==> src/rtl/controlunit_pkg.sv <==
// Shared definitions for the multi-cycle control unit: FSM state encoding,
// instruction class codes and the EXEC counter width.
package controlunit_pkg;

  // FSM states of the control unit
  typedef enum logic [1:0] {
    IDLE   = 2'b00,
    DECODE = 2'b01,
    EXEC   = 2'b10,
    WB     = 2'b11
  } state_e;

  // Instruction class, taken directly from opcode[1:0]
  localparam logic [1:0] IMM     = 2'b00;
  localparam logic [1:0] REG     = 2'b01;
  localparam logic [1:0] ILLEGAL = 2'b10;
  localparam logic [1:0] NOWB    = 2'b11;

  // EXEC counter width; holds up to EXEC_CYCLES-1 = 14
  localparam int CNTW = 4;

endpackage : controlunit_pkg

==> src/rtl/controlunit_opdecode.sv <==
// Combinational opcode-class decoder: maps opcode[1:0] to the class
// attributes used by the control unit.
module controlunit_opdecode
  import controlunit_pkg::*;
(
  input  logic [1:0] op_cls,
  output logic       immsel,
  output logic       writes,
  output logic       illegal
);

  // Class attribute lookup; only the two low opcode bits matter
  always_comb begin
    immsel  = 1'b0;
    writes  = 1'b0;
    illegal = 1'b0;
    case (op_cls)
      IMM: begin
        immsel = 1'b1;
        writes = 1'b1;
      end
      REG: begin
        writes = 1'b1;
      end
      NOWB: begin
        writes = 1'b0;
      end
      ILLEGAL: begin
        illegal = 1'b1;
      end
      default: begin
        illegal = 1'b1;
      end
    endcase
  end

endmodule : controlunit_opdecode

==> src/rtl/controlunit_mc.sv <==
// Multi-cycle control unit: accepts one opcode at a time, walks it through
// DECODE / EXEC / WB and produces registered datapath control signals.
module controlunit_mc
  import controlunit_pkg::*;
#(
  parameter int OPW         = 2,
  parameter int SELW        = 2,
  parameter int EXEC_CYCLES = 1
) (
  input  logic            clk,
  input  logic            rst,
  input  logic            instr_valid,
  output logic            instr_ready,
  input  logic [OPW-1:0]  opcode,
  input  logic            stall,
  output logic [SELW-1:0] insel,
  output logic            immsel,
  output logic            regwrite,
  output logic            busy,
  output logic            done,
  output logic            illegal
);

  localparam logic [CNTW-1:0] CNT_LAST = CNTW'(EXEC_CYCLES - 1);

  state_e          state_q,    state_d;
  logic [CNTW-1:0] cnt_q,      cnt_d;
  logic [SELW-1:0] insel_q,    insel_d;
  logic            immsel_q,   immsel_d;
  logic            writes_q,   writes_d;
  logic            regwrite_q, regwrite_d;
  logic            busy_q,     busy_d;
  logic            done_q,     done_d;
  logic            illegal_q,  illegal_d;

  logic accept_s;
  logic dec_immsel_s;
  logic dec_writes_s;
  logic dec_illegal_s;

  controlunit_opdecode u_opdecode (
    .op_cls  (opcode[1:0]),
    .immsel  (dec_immsel_s),
    .writes  (dec_writes_s),
    .illegal (dec_illegal_s)
  );

  assign instr_ready = (state_q == IDLE);
  assign accept_s    = instr_valid & instr_ready;

  // Next-state, counter and next-output computation
  always_comb begin
    state_d   = state_q;
    cnt_d     = cnt_q;
    insel_d   = insel_q;
    immsel_d  = immsel_q;
    writes_d  = writes_q;
    illegal_d = 1'b0;
    case (state_q)
      IDLE: begin
        if (accept_s) begin
          state_d   = DECODE;
          cnt_d     = {CNTW{1'b0}};
          insel_d   = opcode[SELW-1:0];
          immsel_d  = dec_immsel_s;
          writes_d  = dec_writes_s;
          illegal_d = dec_illegal_s;
        end else begin
          state_d = IDLE;
        end
      end
      DECODE: begin
        // illegal_q is high exactly in the DECODE cycle of an illegal opcode
        if (illegal_q) begin
          state_d = IDLE;
        end else begin
          state_d = EXEC;
          cnt_d   = {CNTW{1'b0}};
        end
      end
      EXEC: begin
        if (stall) begin
          state_d = EXEC;
        end else if (cnt_q == CNT_LAST) begin
          state_d = WB;
          cnt_d   = {CNTW{1'b0}};
        end else begin
          cnt_d = cnt_q + {{(CNTW-1){1'b0}}, 1'b1};
        end
      end
      WB: begin
        state_d = IDLE;
      end
      default: begin
        state_d = IDLE;
        cnt_d   = {CNTW{1'b0}};
      end
    endcase
    // Outputs are registered, so derive them from the state being entered
    regwrite_d = (state_d == WB) & writes_d;
    done_d     = (state_d == WB);
    busy_d     = (state_d != IDLE);
  end

  // State, counter and output registers with synchronous reset priority
  always_ff @(posedge clk) begin
    if (rst) begin
      state_q    <= IDLE;
      cnt_q      <= {CNTW{1'b0}};
      insel_q    <= {SELW{1'b0}};
      immsel_q   <= 1'b0;
      writes_q   <= 1'b0;
      regwrite_q <= 1'b0;
      busy_q     <= 1'b0;
      done_q     <= 1'b0;
      illegal_q  <= 1'b0;
    end else begin
      state_q    <= state_d;
      cnt_q      <= cnt_d;
      insel_q    <= insel_d;
      immsel_q   <= immsel_d;
      writes_q   <= writes_d;
      regwrite_q <= regwrite_d;
      busy_q     <= busy_d;
      done_q     <= done_d;
      illegal_q  <= illegal_d;
    end
  end

  assign insel    = insel_q;
  assign immsel   = immsel_q;
  assign regwrite = regwrite_q;
  assign busy     = busy_q;
  assign done     = done_q;
  assign illegal  = illegal_q;

endmodule : controlunit_mc

==> config.mk <==
export PLATFORM = ihp-sg13g2
export DESIGN_NAME = controlunit_mc
export DESIGN_NICKNAME = d
export VERILOG_FILES = /design/src/rtl/controlunit_pkg.sv /design/src/rtl/controlunit_opdecode.sv /design/src/rtl/controlunit_mc.sv
export SDC_FILE = /design/constraint.sdc
export NUM_CORES = 1
export LEC_CHECK = 0
export BUFFER_PORTS_ARGS = -buffer_cell sg13g2_buf_2
export CAP_MARGIN = 40
export CORE_AREA = 24 24 87 90
export CTS_BUF_LIST = sg13g2_buf_4
export DETAILED_ROUTE_END_ITERATION = 7
export DIE_AREA = 0 0 111 114
export PLACE_DENSITY = 0.51
export SLEW_MARGIN = 20
export SYNTH_ARGS = -nofsm -noshare
export SYNTH_HDL_FRONTEND = slang
export SYNTH_SLANG_ARGS = --single-unit
==> constraint.sdc <==
create_clock -name clk -period 1.1 [get_ports clk]
set_input_delay 0.22 -clock clk [delete_from_list [all_inputs] [get_ports clk]]
set_output_delay 0.22 -clock clk [all_outputs]
set_load 0.05 [all_outputs]
==> qor.log, run 1 <==
INFO  timing         fin_crit_sh=84.01%
INFO  die            die_y=114um
INFO  timing         skew=0.002363ns
INFO  timing         final-hold-violation-count=0
INFO  hold_path      min-delay-path-class=in2reg
INFO  setup_path     rrSetupSlack=0.20ns
INFO  power          fin_total_pwr=1.041mW
INFO  cells_and_area nNetsFinal=105
INFO  cts            clkSinkCount=14
INFO  cts            worst_setup_hold_path_clk_slew=0.05ns
INFO  timing         final.min_clock_period=0.9241ns
INFO  placement      dpl_cell_area=1408um^2
INFO  synth          syn_inst=67
INFO  routing        detail-route-antenna-nets=0
INFO  synth          post-synth-top-area-cell=sg13g2_dfrbpq_1
INFO  timing         report.final.setup_viol=0
INFO  die            top_level_ports=14
INFO  timing         slew_violations=0
INFO  run            max_cap_viol_count=0
INFO  setup_path     required_time_at_the_endpoint_of_the_critical_path=0.88ns
INFO  die            start_util=31.25%
INFO  power          switching_share=18.01%
INFO  synth          yosys.cell_types.count=26
INFO  power          powerDensity=717.3nW/um^2
INFO  synth          synth.most_common_cell=sg13g2_dfrbpq_1
INFO  setup_path     endpoint_kind=output port
INFO  die            coreArea=3803um^2
INFO  die            placement_rows=16
INFO  cts            post_cts.resized_instances=0
INFO  die            floorplan.die_area=12650um^2
INFO  power          cellLeakagePower=147.5nW
INFO  synth          post_synth_most_frequent_cells=14 x sg13g2_dfrbpq_1, 9 x sg13g2_a21oi_1
INFO  placement      place.detailed.instances=94
INFO  cts            cts_tree=built
INFO  timing         worst_slew_pin_slew=0.2111ns
INFO  outcome        run_status=completed
INFO  routing        wire_length_per_cell=21.31um
INFO  cts            cts.path.max_buffers=2
INFO  synth          syn_area=1188um^2
INFO  cts            clock_tree.htree_level_count=1
INFO  cts            cts-root-buf=sg13g2_buf_4
INFO  cts            hold_buffers=0
INFO  setup_path     start_kind=flop
INFO  global_route   global_route_wire_length_before_repair=3.211mm
INFO  routing        metal2_length=1.117mm
INFO  placement      numPortBuffers=13
INFO  synth          post_synth.cell_area_avg=17.74um^2
INFO  cells_and_area layout.core_utilization=38.17%
INFO  global_route   grt.total_usage=2.465%
INFO  cts            worst_skew_pair.late_latency=0.17ns
INFO  cts            post-cts-setup-buffer-count=0
INFO  power          power.net_switching=187.6uW
INFO  synth          synth_largest_type_area_fraction=57.71%
INFO  setup_path     critical_path.max_stage_delay=0.24ns
INFO  routing        post_detailed_route_drc_marker_count=0
INFO  setup_path     timing.critical_path.fanout_max=6
INFO  timing         rsz0062_at_grt=false
INFO  routing        drt_pre_antenna_iters=3
INFO  timing         fmax=1082MHz
INFO  setup_path     setup.worst_path.class=reg2out
INFO  cells_and_area total_non_filler_cell_area_in_the_finished_layout=1452um^2
INFO  routing        wirelength=2.067mm
INFO  die            die_width=111um
INFO  timing         slew_headroom=91.58%
INFO  power          peakVddDrop=3.407mV
INFO  global_route   pin_count_of_the_biggest_net_entering_global_routing=8
INFO  setup_path     crit_chain=nor2_2 -> buf_2
INFO  synth          dominant_combinational_cell_family_by_area_after_synthesis=simple AND/OR/NAND/NOR gates
INFO  synth          synth-compound-area-share=12.21%
INFO  synth          synth_mux_area_share=1.527%
INFO  routing        avgViaCountPerCell=5.505
INFO  setup_path     crit_path_top_delay_cell=sg13g2_dfrbpq_1
INFO  synth          synth_simple_gate_area_share=25.50%
INFO  cells_and_area insertedDiodeCount=0
INFO  timing         drv_fanout=0
INFO  synth          yosysSeqAreaShare=57.71%
INFO  die            tapCellCount=0
INFO  timing         worst_hold_slack=0.1820ns
INFO  synth          postSynth.topFlopCell=sg13g2_dfrbpq_1
INFO  power          p_clk_share=19.4%
INFO  cells_and_area fin_cells=97
INFO  global_route   grt_antenna_before_repair=0
INFO  placement      pre_cts_ws=0.2055ns
INFO  cells_and_area drive_gt1_share=22.68%
INFO  placement      gp_congestion=0.4819
INFO  power          power.share.sequential=69.3%
INFO  setup_path     arrival=0.70ns
INFO  timing         fin_tns_setup=0ns
INFO  cells_and_area layout-area-overhead-vs-synth=22.14%
INFO  synth          synth-xor-area-share=0%
INFO  timing         fin_ws=0.1759ns
INFO  synth          ys_warn_count=1
INFO  synth          yosys_register_bits=14
INFO  placement      dpl.hpwl=1.660mm
INFO  routing        initial_drc_count=38
INFO  synth          ys_top_cells_by_area=sg13g2_dfrbpq_1 58%, sg13g2_a21oi_1 6.9%, sg13g2_nand2b_1 3.1%, sg13g2_nand3_1 3.1%, sg13g2_o21ai_1 3.1%
INFO  power          internal_power=853.5uW
INFO  global_route   via_count_of_the_first_global_routing_pass=533
INFO  routing        detail_route_metal4_wl=34um
INFO  routing        via_count=534
INFO  cts            numCtsBuffers=3
INFO  global_route   global_route.overflow_total=0
INFO  routing        metal3WireLength=915um
INFO  power          combPwrFrac=11.3%
[metal layers]
metal	track usage, %	share of wire (%)	vias to the layer above
Metal3	3.978	44	9
Metal2	6.170	54	232
Metal1	-	-	293
Metal4	0	1.6	0
Metal5	0	0	-
[cell usage in the layout, fill, tap and decap left out]
| cell | n |
|---|---|
| sg13g2_inv_1 | 4 |
| sg13g2_nand2_2 | 1 |
| sg13g2_nand2_1 | 4 |
| sg13g2_and2_1 | 1 |
| sg13g2_a21o_1 | 1 |
| sg13g2_nor2_2 | 1 |
| sg13g2_or3_2 | 1 |
| sg13g2_or2_1 | 1 |
| sg13g2_or2_2 | 1 |
| sg13g2_nand3_1 | 4 |
| sg13g2_nand3b_1 | 1 |
| sg13g2_nor3_2 | 1 |
| sg13g2_buf_4 | 3 |
| sg13g2_o21ai_1 | 4 |
| sg13g2_or3_1 | 1 |
| sg13g2_mux2_1 | 1 |
| sg13g2_nor2_1 | 4 |
| sg13g2_a21oi_1 | 9 |
| sg13g2_dfrbpq_1 | 14 |
| sg13g2_buf_2 | 13 |
| sg13g2_buf_1 | 2 |
| sg13g2_nor3_1 | 1 |
| sg13g2_nand2b_1 | 4 |
| sg13g2_nor4_1 | 3 |
| sg13g2_nand4_1 | 1 |
| sg13g2_tiehi | 14 |
| sg13g2_nor2b_2 | 1 |
| sg13g2_a221oi_1 | 1 |
[final timing paths]
path,start,end,cells after the start
max,state_q[0],instr_ready,2
min,opcode[0],illegal,2
max reg2reg,state_q[0],regwrite,4
min reg2reg,insel[0],insel[0],2
[cell type report]
type | instances | area, um^2
Clock buffer | 3 | 43.55
Fill cell | 266 | 2351
Sequential cell | 14 | 685.8
Tie cell | 14 | 101.6
Multi-Input combinational cell | 47 | 466.3
Timing Repair Buffer | 15 | 132.5
Inverter | 4 | 21.77
[cells by family after synthesis]
family,Yosys count
and+or+nand+nor,31
muxes,1
other,1
AOI/OAI and AO/OA,15
buffers and inverters,5
DFF,14
[power by group through the flow]
stage / combinational (mW) / clock [mW] / sequential [mW]
CTS: 0.119 / 0.211 / 0.721
floorplan: 0.0622 / 0 / 0.750
global route: 0.128 / 0.233 / 0.722
global placement: 0.119 / 0 / 0.731
finish: 0.118 / 0.202 / 0.722
detailed placement: 0.118 / 0 / 0.731
[state kept, by name, indices dropped and copies added (netlist names)]
name	cells
illegal	1
state_q	2
cnt_q	4
writes_q	1
busy	1
done	1
regwrite	1
immsel	1
insel	2
[worst max-delay path, delay by kind of cell (launching register included)]
kind	cells	cell delay [ns]
flops	1	0.24
buf+inv	1	0.18
simple gates	1	0.12
(Power assumes the default switching activity.)
==> run 2, diff against run 1 <==
--- a/config.mk
+++ b/config.mk
@@ -5,13 +5,14 @@
 export SDC_FILE = /design/constraint.sdc
 export NUM_CORES = 1
 export LEC_CHECK = 0
+export ABC_AREA = 1
 export BUFFER_PORTS_ARGS = -buffer_cell sg13g2_buf_2
 export CAP_MARGIN = 40
 export CORE_AREA = 24 24 87 90
 export CTS_BUF_LIST = sg13g2_buf_4
 export DETAILED_ROUTE_END_ITERATION = 7
 export DIE_AREA = 0 0 111 114
-export PLACE_DENSITY = 0.51
+export PLACE_DENSITY = 0.52
 export SLEW_MARGIN = 20
 export SYNTH_ARGS = -nofsm -noshare
 export SYNTH_HDL_FRONTEND = slang
==> constraint.sdc (replaced) <==
create_clock -name clk -period 0.9 [get_ports clk]
set_input_delay 0.18 -clock clk [delete_from_list [all_inputs] [get_ports clk]]
set_output_delay 0.18 -clock clk [all_outputs]
set_load 0.05 [all_outputs]
==> run 2 against run 1 <==
Net effect:
- design area increased by 6.0%
- die area stayed put
- first-iteration DRC count increased by 24%
- wire length grew 1.0%
- synthesized area grew 4.7%
- non-clock buffer count did not move
- setup slack lost 0.12 ns
- cell count rose by 21%
==> qor.log, run 2 <==
INFO  outcome        run_status=completed [unchanged]
INFO  cells_and_area layout.core_utilization=40.46% [was 38.17%]
INFO  timing         worst_hold_slack=0.1434ns [was 0.1820 ns]
INFO  cells_and_area layout-area-overhead-vs-synth=23.62% [was 22.14%]
INFO  die            tapCellCount=0 [unchanged]
INFO  routing        wire_length_per_cell=17.85um [was 21.31 um]
INFO  cts            cts-root-buf=sg13g2_buf_4 [unchanged]
INFO  setup_path     arrival=0.66ns [was 0.70 ns]
INFO  cells_and_area largest_reg_flops=4 [unchanged]
INFO  cells_and_area most-common-layout-cells=16 x sg13g2_nor2_1, 14 x sg13g2_tiehi, 13 x sg13g2_nand2_1, 13 x sg13g2_inv_1, 13 x sg13g2_buf_2 [was 14 x sg13g2_dfrbpq_1, 14 x sg13g2_tiehi, 13 x sg13g2_buf_2, 9 x sg13g2_a21oi_1]
INFO  cts            hold_buffers=0 [unchanged]
INFO  cells_and_area nNetsFinal=124 [was 105]
INFO  cells_and_area insertedDiodeCount=0 [unchanged]
INFO  timing         fmax=1189MHz
INFO  cts            cts.path.max_buffers=2 [unchanged]
INFO  global_route   pin_count_of_the_biggest_net_entering_global_routing=9 [was 8]
INFO  setup_path     timing.critical_path.fanout_max=4 [was 6]
INFO  cts            clkSinkCount=14 [unchanged]
INFO  cts            worst_setup_hold_path_clk_slew=0.05ns [about the same]
INFO  hold_path      min-delay-path-class=in2reg [unchanged]
INFO  global_route   global_route.overflow_total=0 [unchanged]
INFO  die            placement_rows=16 [unchanged]
INFO  synth          syn_area=1245um^2 [was 1188 um^2]
INFO  power          powerDensity=884.1nW/um^2 [was 717.3 nW/um^2]
INFO  timing         drv_fanout=0 [unchanged]
INFO  setup_path     critical_path.max_stage_delay=0.21ns [was 0.24 ns]
INFO  synth          ys_top_cells_by_area=sg13g2_dfrbpq_1 55%, sg13g2_nor2_1 9.9%, sg13g2_nand2_1 8.7%, sg13g2_inv_1 5.7%, sg13g2_nor3_1 4.4% [was sg13g2_dfrbpq_1 58%, sg13g2_a21oi_1 6.9%, sg13g2_nand2b_1 3.1%, sg13g2_nand3_1 3.1%, sg13g2_o21ai_1 3.1%]
INFO  die            die_y=114um [unchanged]
INFO  setup_path     crit_chain=nor2_2 -> buf_2 [unchanged]
INFO  timing         fin_crit_sh=93.47%
INFO  timing         final-hold-violation-count=0 [unchanged]
INFO  global_route   grt.total_usage=2.547% [was 2.465%]
INFO  setup_path     regToRegStartpoint=state_q[0] [unchanged]
INFO  synth          post_synth.cell_area_avg=14.47um^2 [was 17.74 um^2]
INFO  synth          post_synth_most_frequent_cells=17 x sg13g2_nor2_1, 15 x sg13g2_nand2_1, 14 x sg13g2_dfrbpq_1, 13 x sg13g2_inv_1, 6 x sg13g2_nor3_1 [was 14 x sg13g2_dfrbpq_1, 9 x sg13g2_a21oi_1]
INFO  cells_and_area drive_gt1_share=26.50% [was 22.68%]
INFO  synth          yosys.cell_types.count=17 [was 26]
INFO  timing         final.min_clock_period=0.8412ns
INFO  routing        drt_pre_antenna_iters=3 [unchanged]
INFO  cells_and_area top_register=cnt_q [unchanged]
INFO  synth          synth_largest_type_area_fraction=55.10% [was 57.71%]
INFO  placement      numPortBuffers=13 [unchanged]
INFO  routing        via_count=550 [was 534]
INFO  timing         fin_tns_setup=0ns [unchanged]
INFO  setup_path     crit_path_top_delay_cell=sg13g2_dfrbpq_2 [was sg13g2_dfrbpq_1]
INFO  cts            worst_skew_pair.late_latency=0.18ns [was 0.17 ns]
INFO  power          peakVddDrop=6.282mV [was 3.407 mV]
INFO  hold_path      holdCritStartpoint=opcode[0] [unchanged]
INFO  timing         rsz0062_at_grt=true [was false]
INFO  routing        post_detailed_route_drc_marker_count=0 [unchanged]
INFO  setup_path     endpoint_kind=output port [unchanged]
INFO  synth          ys_warn_count=1 [unchanged]
INFO  global_route   global_route_wire_length_before_repair=3.477mm [was 3.211 mm]
INFO  timing         skew=0.002931ns [was 0.002363 ns]
INFO  hold_path      worstHoldPathCells=2 [unchanged]
INFO  routing        avgViaCountPerCell=4.701 [was 5.505]
INFO  die            die_width=111um [unchanged]
INFO  setup_path     rrSetupSlack=0.09ns [was 0.20 ns]
INFO  synth          syn_inst=86 [was 67]
INFO  die            top_level_ports=14 [unchanged]
INFO  cts            cts_tree=built [unchanged]
INFO  routing        wirelength=2.088mm [was 2.067 mm]
INFO  die            floorplan.die_area=12650um^2 [unchanged]
INFO  routing        detail-route-antenna-nets=0 [unchanged]
INFO  timing         report.final.setup_viol=0 [unchanged]
INFO  setup_path     start_kind=flop [unchanged]
INFO  die            coreArea=3803um^2 [unchanged]
INFO  setup_path     setup.worst_path.class=reg2out [unchanged]
INFO  routing        initial_drc_count=47 [was 38]
INFO  synth          yosysSeqAreaShare=55.10% [was 57.71%]
INFO  setup_path     regToRegEndpoint=immsel [was regwrite]
INFO  global_route   via_count_of_the_first_global_routing_pass=595 [was 533]
INFO  timing         slew_violations=0 [unchanged]
INFO  setup_path     worstRegToRegCells=5 [was 4]
INFO  placement      gp_congestion=0.4814 [was 0.4819]
INFO  cts            numCtsBuffers=3 [unchanged]
INFO  die            start_util=32.73% [was 31.25%]
INFO  placement      dpl.hpwl=1.707mm [was 1.660 mm]
INFO  hold_path      holdPathEnd=illegal [unchanged]
INFO  cells_and_area most_frequent_standard_cell_in_the_layout_excluding_fill_and_tap_cells=sg13g2_nor2_1
INFO  synth          post-synth-top-area-cell=sg13g2_dfrbpq_1 [unchanged]
INFO  synth          postSynth.topFlopCell=sg13g2_dfrbpq_1 [unchanged]
INFO  timing         slew_headroom=93.28% [was 91.58%]
INFO  setup_path     required_time_at_the_endpoint_of_the_critical_path=0.72ns [was 0.88 ns]
INFO  synth          synth.most_common_cell=sg13g2_nor2_1 [was sg13g2_dfrbpq_1]
INFO  timing         worst_slew_pin_slew=0.1684ns [was 0.2111 ns]
INFO  synth          yosys_register_bits=14 [unchanged]
INFO  global_route   grt_antenna_before_repair=0 [unchanged]
INFO  power          cellLeakagePower=146.3nW [was 147.5 nW]
INFO  run            max_cap_viol_count=0 [unchanged]
INFO  cts            clock_tree.htree_level_count=1 [unchanged]
==> run 2: changes by cell type in the layout (fill, tap and decap cells not counted), sizes merged, moves of 4 or more <==
cell,before,now
inv,4,16
nand2b,4,0
nand2,5,16
nor2,5,20
nor3,2,7
a21oi,9,2
==> run 2: per-stage QoR <==
| stage | worst slack [ns] | total power, mW | instance area, um^2 | std cells |
|---|---|---|---|---|
| CTS | 0.02718 | 1.366 | 1511 | 116 |
| detailed placement | 0.05264 | 1.108 | 1462 | 112 |
| floorplan | 0.0004272 | 1.054 | 1344 | 99 |
| global placement | 0.04957 | 1.107 | 1462 | 112 |
| global route | -0.01059 | 1.430 | 1539 | 117 |
| finish | 0.05877 | 1.360 | 1539 | 117 |
==> run 2: what timing repair did <==
| item | CTS | global route |
|---|---|---|
| setup endpoints to repair | 0 | 10 |
| setup buffers | 0 | 1 |
| resized for setup | 0 | 6 |
| endpoints found under the hold margin | 0 | 0 |
==> run 2: cell families after synthesis <==
family,share of synthesized area [%]
compound gates,3.787
other cells,0.5831
buf+inv,7.435
flops,55.10
simple gates,33.09
==> run 2: worst max-delay path by stage <==
stage	depth (start not counted)	from	to
3_3_place_gp	6	state_q[1]	regwrite
3_5_place_dp	6	state_q[1]	regwrite
6_report	2	state_q[0]	instr_ready
5_1_grt	5	state_q[0]	regwrite
4_1_cts	6	state_q[1]	regwrite
2_1_floorplan	5	state_q[0]	immsel
==> run 2: cell type report <==
cell class | count | area [um^2]
Fill cell | 244 | 2264
Sequential cell | 14 | 691.3
Multi-Input combinational cell | 55 | 477.2
Timing Repair Buffer | 15 | 132.5
Tie cell | 14 | 101.6
Inverter | 15 | 87.09
Clock buffer | 3 | 43.55
Clock inverter | 1 | 5.443
==> run 2: where the power goes <==
part,internal [mW],switching (mW),total [mW]
Clock,0.126,0.128,0.255
Sequential,0.893,0.0187,0.911
Combinational,0.0595,0.135,0.194
==> run 2: critical path, delay by kind of cell (launching register included) <==
kind	cells	cell delay, ns
flops	1	0.21
buf+inv	1	0.18
simple gates	1	0.10
==> run 2: per-layer routing <==
metal | wire [um] | GRT usage (%) | vias up
Metal1 | - | - | 324
Metal2 | 1198 | 6.132 | 226
Metal3 | 889 | 4.291 | 0
Metal4 | 0 | 0 | 0
Metal5 | 0 | 0 | -
==> run 3, diff against run 2 <==
--- a/config.mk
+++ b/config.mk
@@ -12,6 +12,7 @@
 export CTS_BUF_LIST = sg13g2_buf_4
 export DETAILED_ROUTE_END_ITERATION = 7
 export DIE_AREA = 0 0 111 114
+export GPL_TIMING_DRIVEN = 0
 export PLACE_DENSITY = 0.52
 export SLEW_MARGIN = 20
 export SYNTH_ARGS = -nofsm -noshare
==> run 3 against run 2 <==
Net effect:
- utilization is 0.33 points lower
- sequential power is essentially flat
- non-clock buffer count decreased by 1
- flip-flop and latch count did not move
- global-route usage about the same
- critical endpoint unchanged
- largest power group unchanged
==> qor.log, run 3 (synthesized netlist as in run 2, its figures left out) <==
INFO  outcome        run_status=completed [unchanged]
INFO  cells_and_area most-common-layout-cells=17 x sg13g2_nor2_1, 14 x sg13g2_inv_1, 14 x sg13g2_tiehi [was 16 x sg13g2_nor2_1, 14 x sg13g2_tiehi, 13 x sg13g2_nand2_1, 13 x sg13g2_inv_1, 13 x sg13g2_buf_2]
INFO  cts            cts-root-buf=sg13g2_buf_4 [unchanged]
INFO  die            placement_rows=16 [unchanged]
INFO  routing        via_count=569 [was 550]
INFO  global_route   grt.total_usage=2.572% [was 2.547%]
INFO  timing         report.final.setup_viol=0 [unchanged]
INFO  cells_and_area top_register=cnt_q [unchanged]
INFO  setup_path     critical_path.max_stage_delay=0.21ns [about the same]
INFO  setup_path     crit_chain=nor2_2 -> buf_2 [unchanged]
INFO  timing         fmax=1174MHz [was 1189 MHz]
INFO  cts            post-cts-setup-buffer-count=0 [unchanged]
INFO  timing         fin_crit_sh=94.68% [was 93.47%]
INFO  cts            clock_tree.htree_level_count=1 [unchanged]
INFO  setup_path     required_time_at_the_endpoint_of_the_critical_path=0.72ns [about the same]
INFO  routing        detail_route_metal4_wl=27um [was 0 um]
INFO  timing         drv_fanout=0 [unchanged]
INFO  cells_and_area insertedDiodeCount=0 [unchanged]
INFO  setup_path     endpoint_kind=output port [unchanged]
INFO  cts            hold_buffers=0 [unchanged]
INFO  cells_and_area drive_gt1_share=24.14% [was 26.50%]
INFO  cts            cts_tree=built [unchanged]
INFO  placement      gp_congestion=0.4811 [was 0.4814]
INFO  cells_and_area nNetsFinal=123 [was 124]
INFO  die            die_width=111um [unchanged]
INFO  cts            worst_setup_hold_path_clk_slew=0.05ns [about the same]
INFO  global_route   global_route_wire_length_before_repair=3.477mm [unchanged]
INFO  timing         slew_headroom=93.03% [was 93.28%]
INFO  die            tapCellCount=0 [unchanged]
INFO  die            top_level_ports=14 [unchanged]
INFO  timing         final-hold-violation-count=0 [unchanged]
INFO  routing        post_detailed_route_drc_marker_count=0 [unchanged]
INFO  die            floorplan.die_area=12650um^2 [unchanged]
INFO  timing         fin_ws=0.04791ns [was 0.05877 ns]
INFO  cells_and_area largest_reg_flops=4 [unchanged]
INFO  global_route   grt_antenna_before_repair=0 [unchanged]
INFO  routing        wirelength=2.023mm [was 2.088 mm]
INFO  setup_path     setup.worst_path.class=reg2out [unchanged]
INFO  power          cellLeakagePower=146.0nW [was 146.3 nW]
INFO  placement      numPortBuffers=12 [was 13]
INFO  run            max_cap_viol_count=0 [unchanged]
INFO  routing        initial_drc_count=31 [was 47]
INFO  placement      dpl.hpwl=1.680mm [was 1.707 mm]
INFO  die            start_util=32.73% [unchanged]
INFO  setup_path     regToRegStartpoint=state_q[1] [was state_q[0]]
INFO  power          powerDensity=888.8nW/um^2 [was 884.1 nW/um^2]
INFO  power          peakVddDrop=5.724mV [was 6.282 mV]
INFO  cts            numCtsBuffers=3 [unchanged]
INFO  setup_path     worst_setup_path_startpoint=state_q[1] [was state_q[0]]
INFO  routing        metal3WireLength=882um [was 889 um]
INFO  timing         slew_violations=0 [unchanged]
INFO  global_route   global_route.overflow_total=0 [unchanged]
INFO  timing         skew=0.0004442ns [was 0.002931 ns]
INFO  global_route   pin_count_of_the_biggest_net_entering_global_routing=9 [unchanged]
INFO  timing         worst_slew_pin_slew=0.1747ns [was 0.1684 ns]
INFO  power          fin_total_pwr=1.356mW [was 1.360 mW]
INFO  cts            worst_skew_pair.late_latency=0.18ns [about the same]
INFO  global_route   via_count_of_the_first_global_routing_pass=583 [was 595]
INFO  die            die_y=114um [unchanged]
INFO  routing        avgViaCountPerCell=4.905 [was 4.701]
INFO  cts            post_cts.resized_instances=0 [unchanged]
INFO  routing        drt_pre_antenna_iters=4 [was 3]
INFO  setup_path     timing.critical_path.fanout_max=4 [unchanged]
INFO  placement      pre_cts_ws=0.02474ns [was 0.05264 ns]
INFO  timing         rsz0062_at_grt=true [unchanged]
INFO  cells_and_area layout-area-overhead-vs-synth=22.59% [was 23.62%]
INFO  hold_path      min-delay-path-class=in2reg [unchanged]
INFO  cells_and_area most_frequent_standard_cell_in_the_layout_excluding_fill_and_tap_cells=sg13g2_nor2_1 [unchanged]
INFO  setup_path     worst_path_dominant_cell_family=flip-flops [unchanged]
INFO  routing        metal2_length=1.113mm [was 1.198 mm]
INFO  routing        wire_length_per_cell=17.44um [was 17.85 um]
INFO  cts            clkSinkCount=14 [unchanged]
INFO  setup_path     arrival=0.67ns [was 0.66 ns]
INFO  die            coreArea=3803um^2 [unchanged]
INFO  setup_path     start_kind=flop [unchanged]
INFO  timing         final.min_clock_period=0.8521ns [was 0.8412 ns]
INFO  routing        detail-route-antenna-nets=0 [unchanged]
INFO  hold_path      holdCritStartpoint=opcode[0] [unchanged]
INFO  setup_path     crit_path_top_delay_cell=sg13g2_dfrbpq_2 [unchanged]
INFO  cts            cts.path.max_buffers=2 [unchanged]
INFO  setup_path     critical_path_buf_inv_count=1 [unchanged]
-- run 3: cell count changes in the layout (fill, tap and decap cells not counted), sizes merged --
cell	before	now
buf	18	17
-- run 3: per-layer routing --
metal,part of all wire (%),track usage (%)
Metal4,1.3,0
Metal3,44,3.893
Metal2,55,6.788
Metal5,0,0
-- run 3: final cells by class --
cell class                      count  area [um^2]
Inverter                           15        85.28
Timing Repair Buffer               13        116.1
Sequential cell                    14        689.5
Buffer                              1        7.258
Clock inverter                      1        5.443
Fill cell                         256         2277
Clock buffer                        3        43.55
Multi-Input combinational cell     55        477.2
Tie cell                           14        101.6
-- run 3: worst paths after layout --
path / to / slack (ns) / depth (start not counted)
hold / removal: illegal / 0.14 / 2
hold reg to reg: insel[0] / 0.31 / 2
setup reg to reg: immsel / 0.08 / 5
setup / recovery: instr_ready / 0.05 / 2
-- run 3: per-stage QoR --
| stage | utilization, % | instance area [um^2] | cells | TNS (ns) | hold slack [ns] |
|---|---|---|---|---|---|
| finish | 40.12 | 1526 | 116 | 0 | 0.1352 |
| CTS | 39.69 | 1510 | 116 | 0 | 0.1270 |
| global placement | 38.22 | 1453 | 111 | 0 | 0.2951 |
| floorplan | - | 1344 | 99 | 0 | 0.2407 |
| detailed placement | 38.41 | 1461 | 112 | 0 | 0.2989 |
| global route | 40.12 | 1526 | 116 | -0.04792 | 0.1188 |
-- run 3: report_power, final --
| group | switching, mW | internal (mW) |
|---|---|---|
| Sequential | 0.0182 | 0.891 |
| Combinational | 0.132 | 0.0574 |
| Clock | 0.130 | 0.127 |
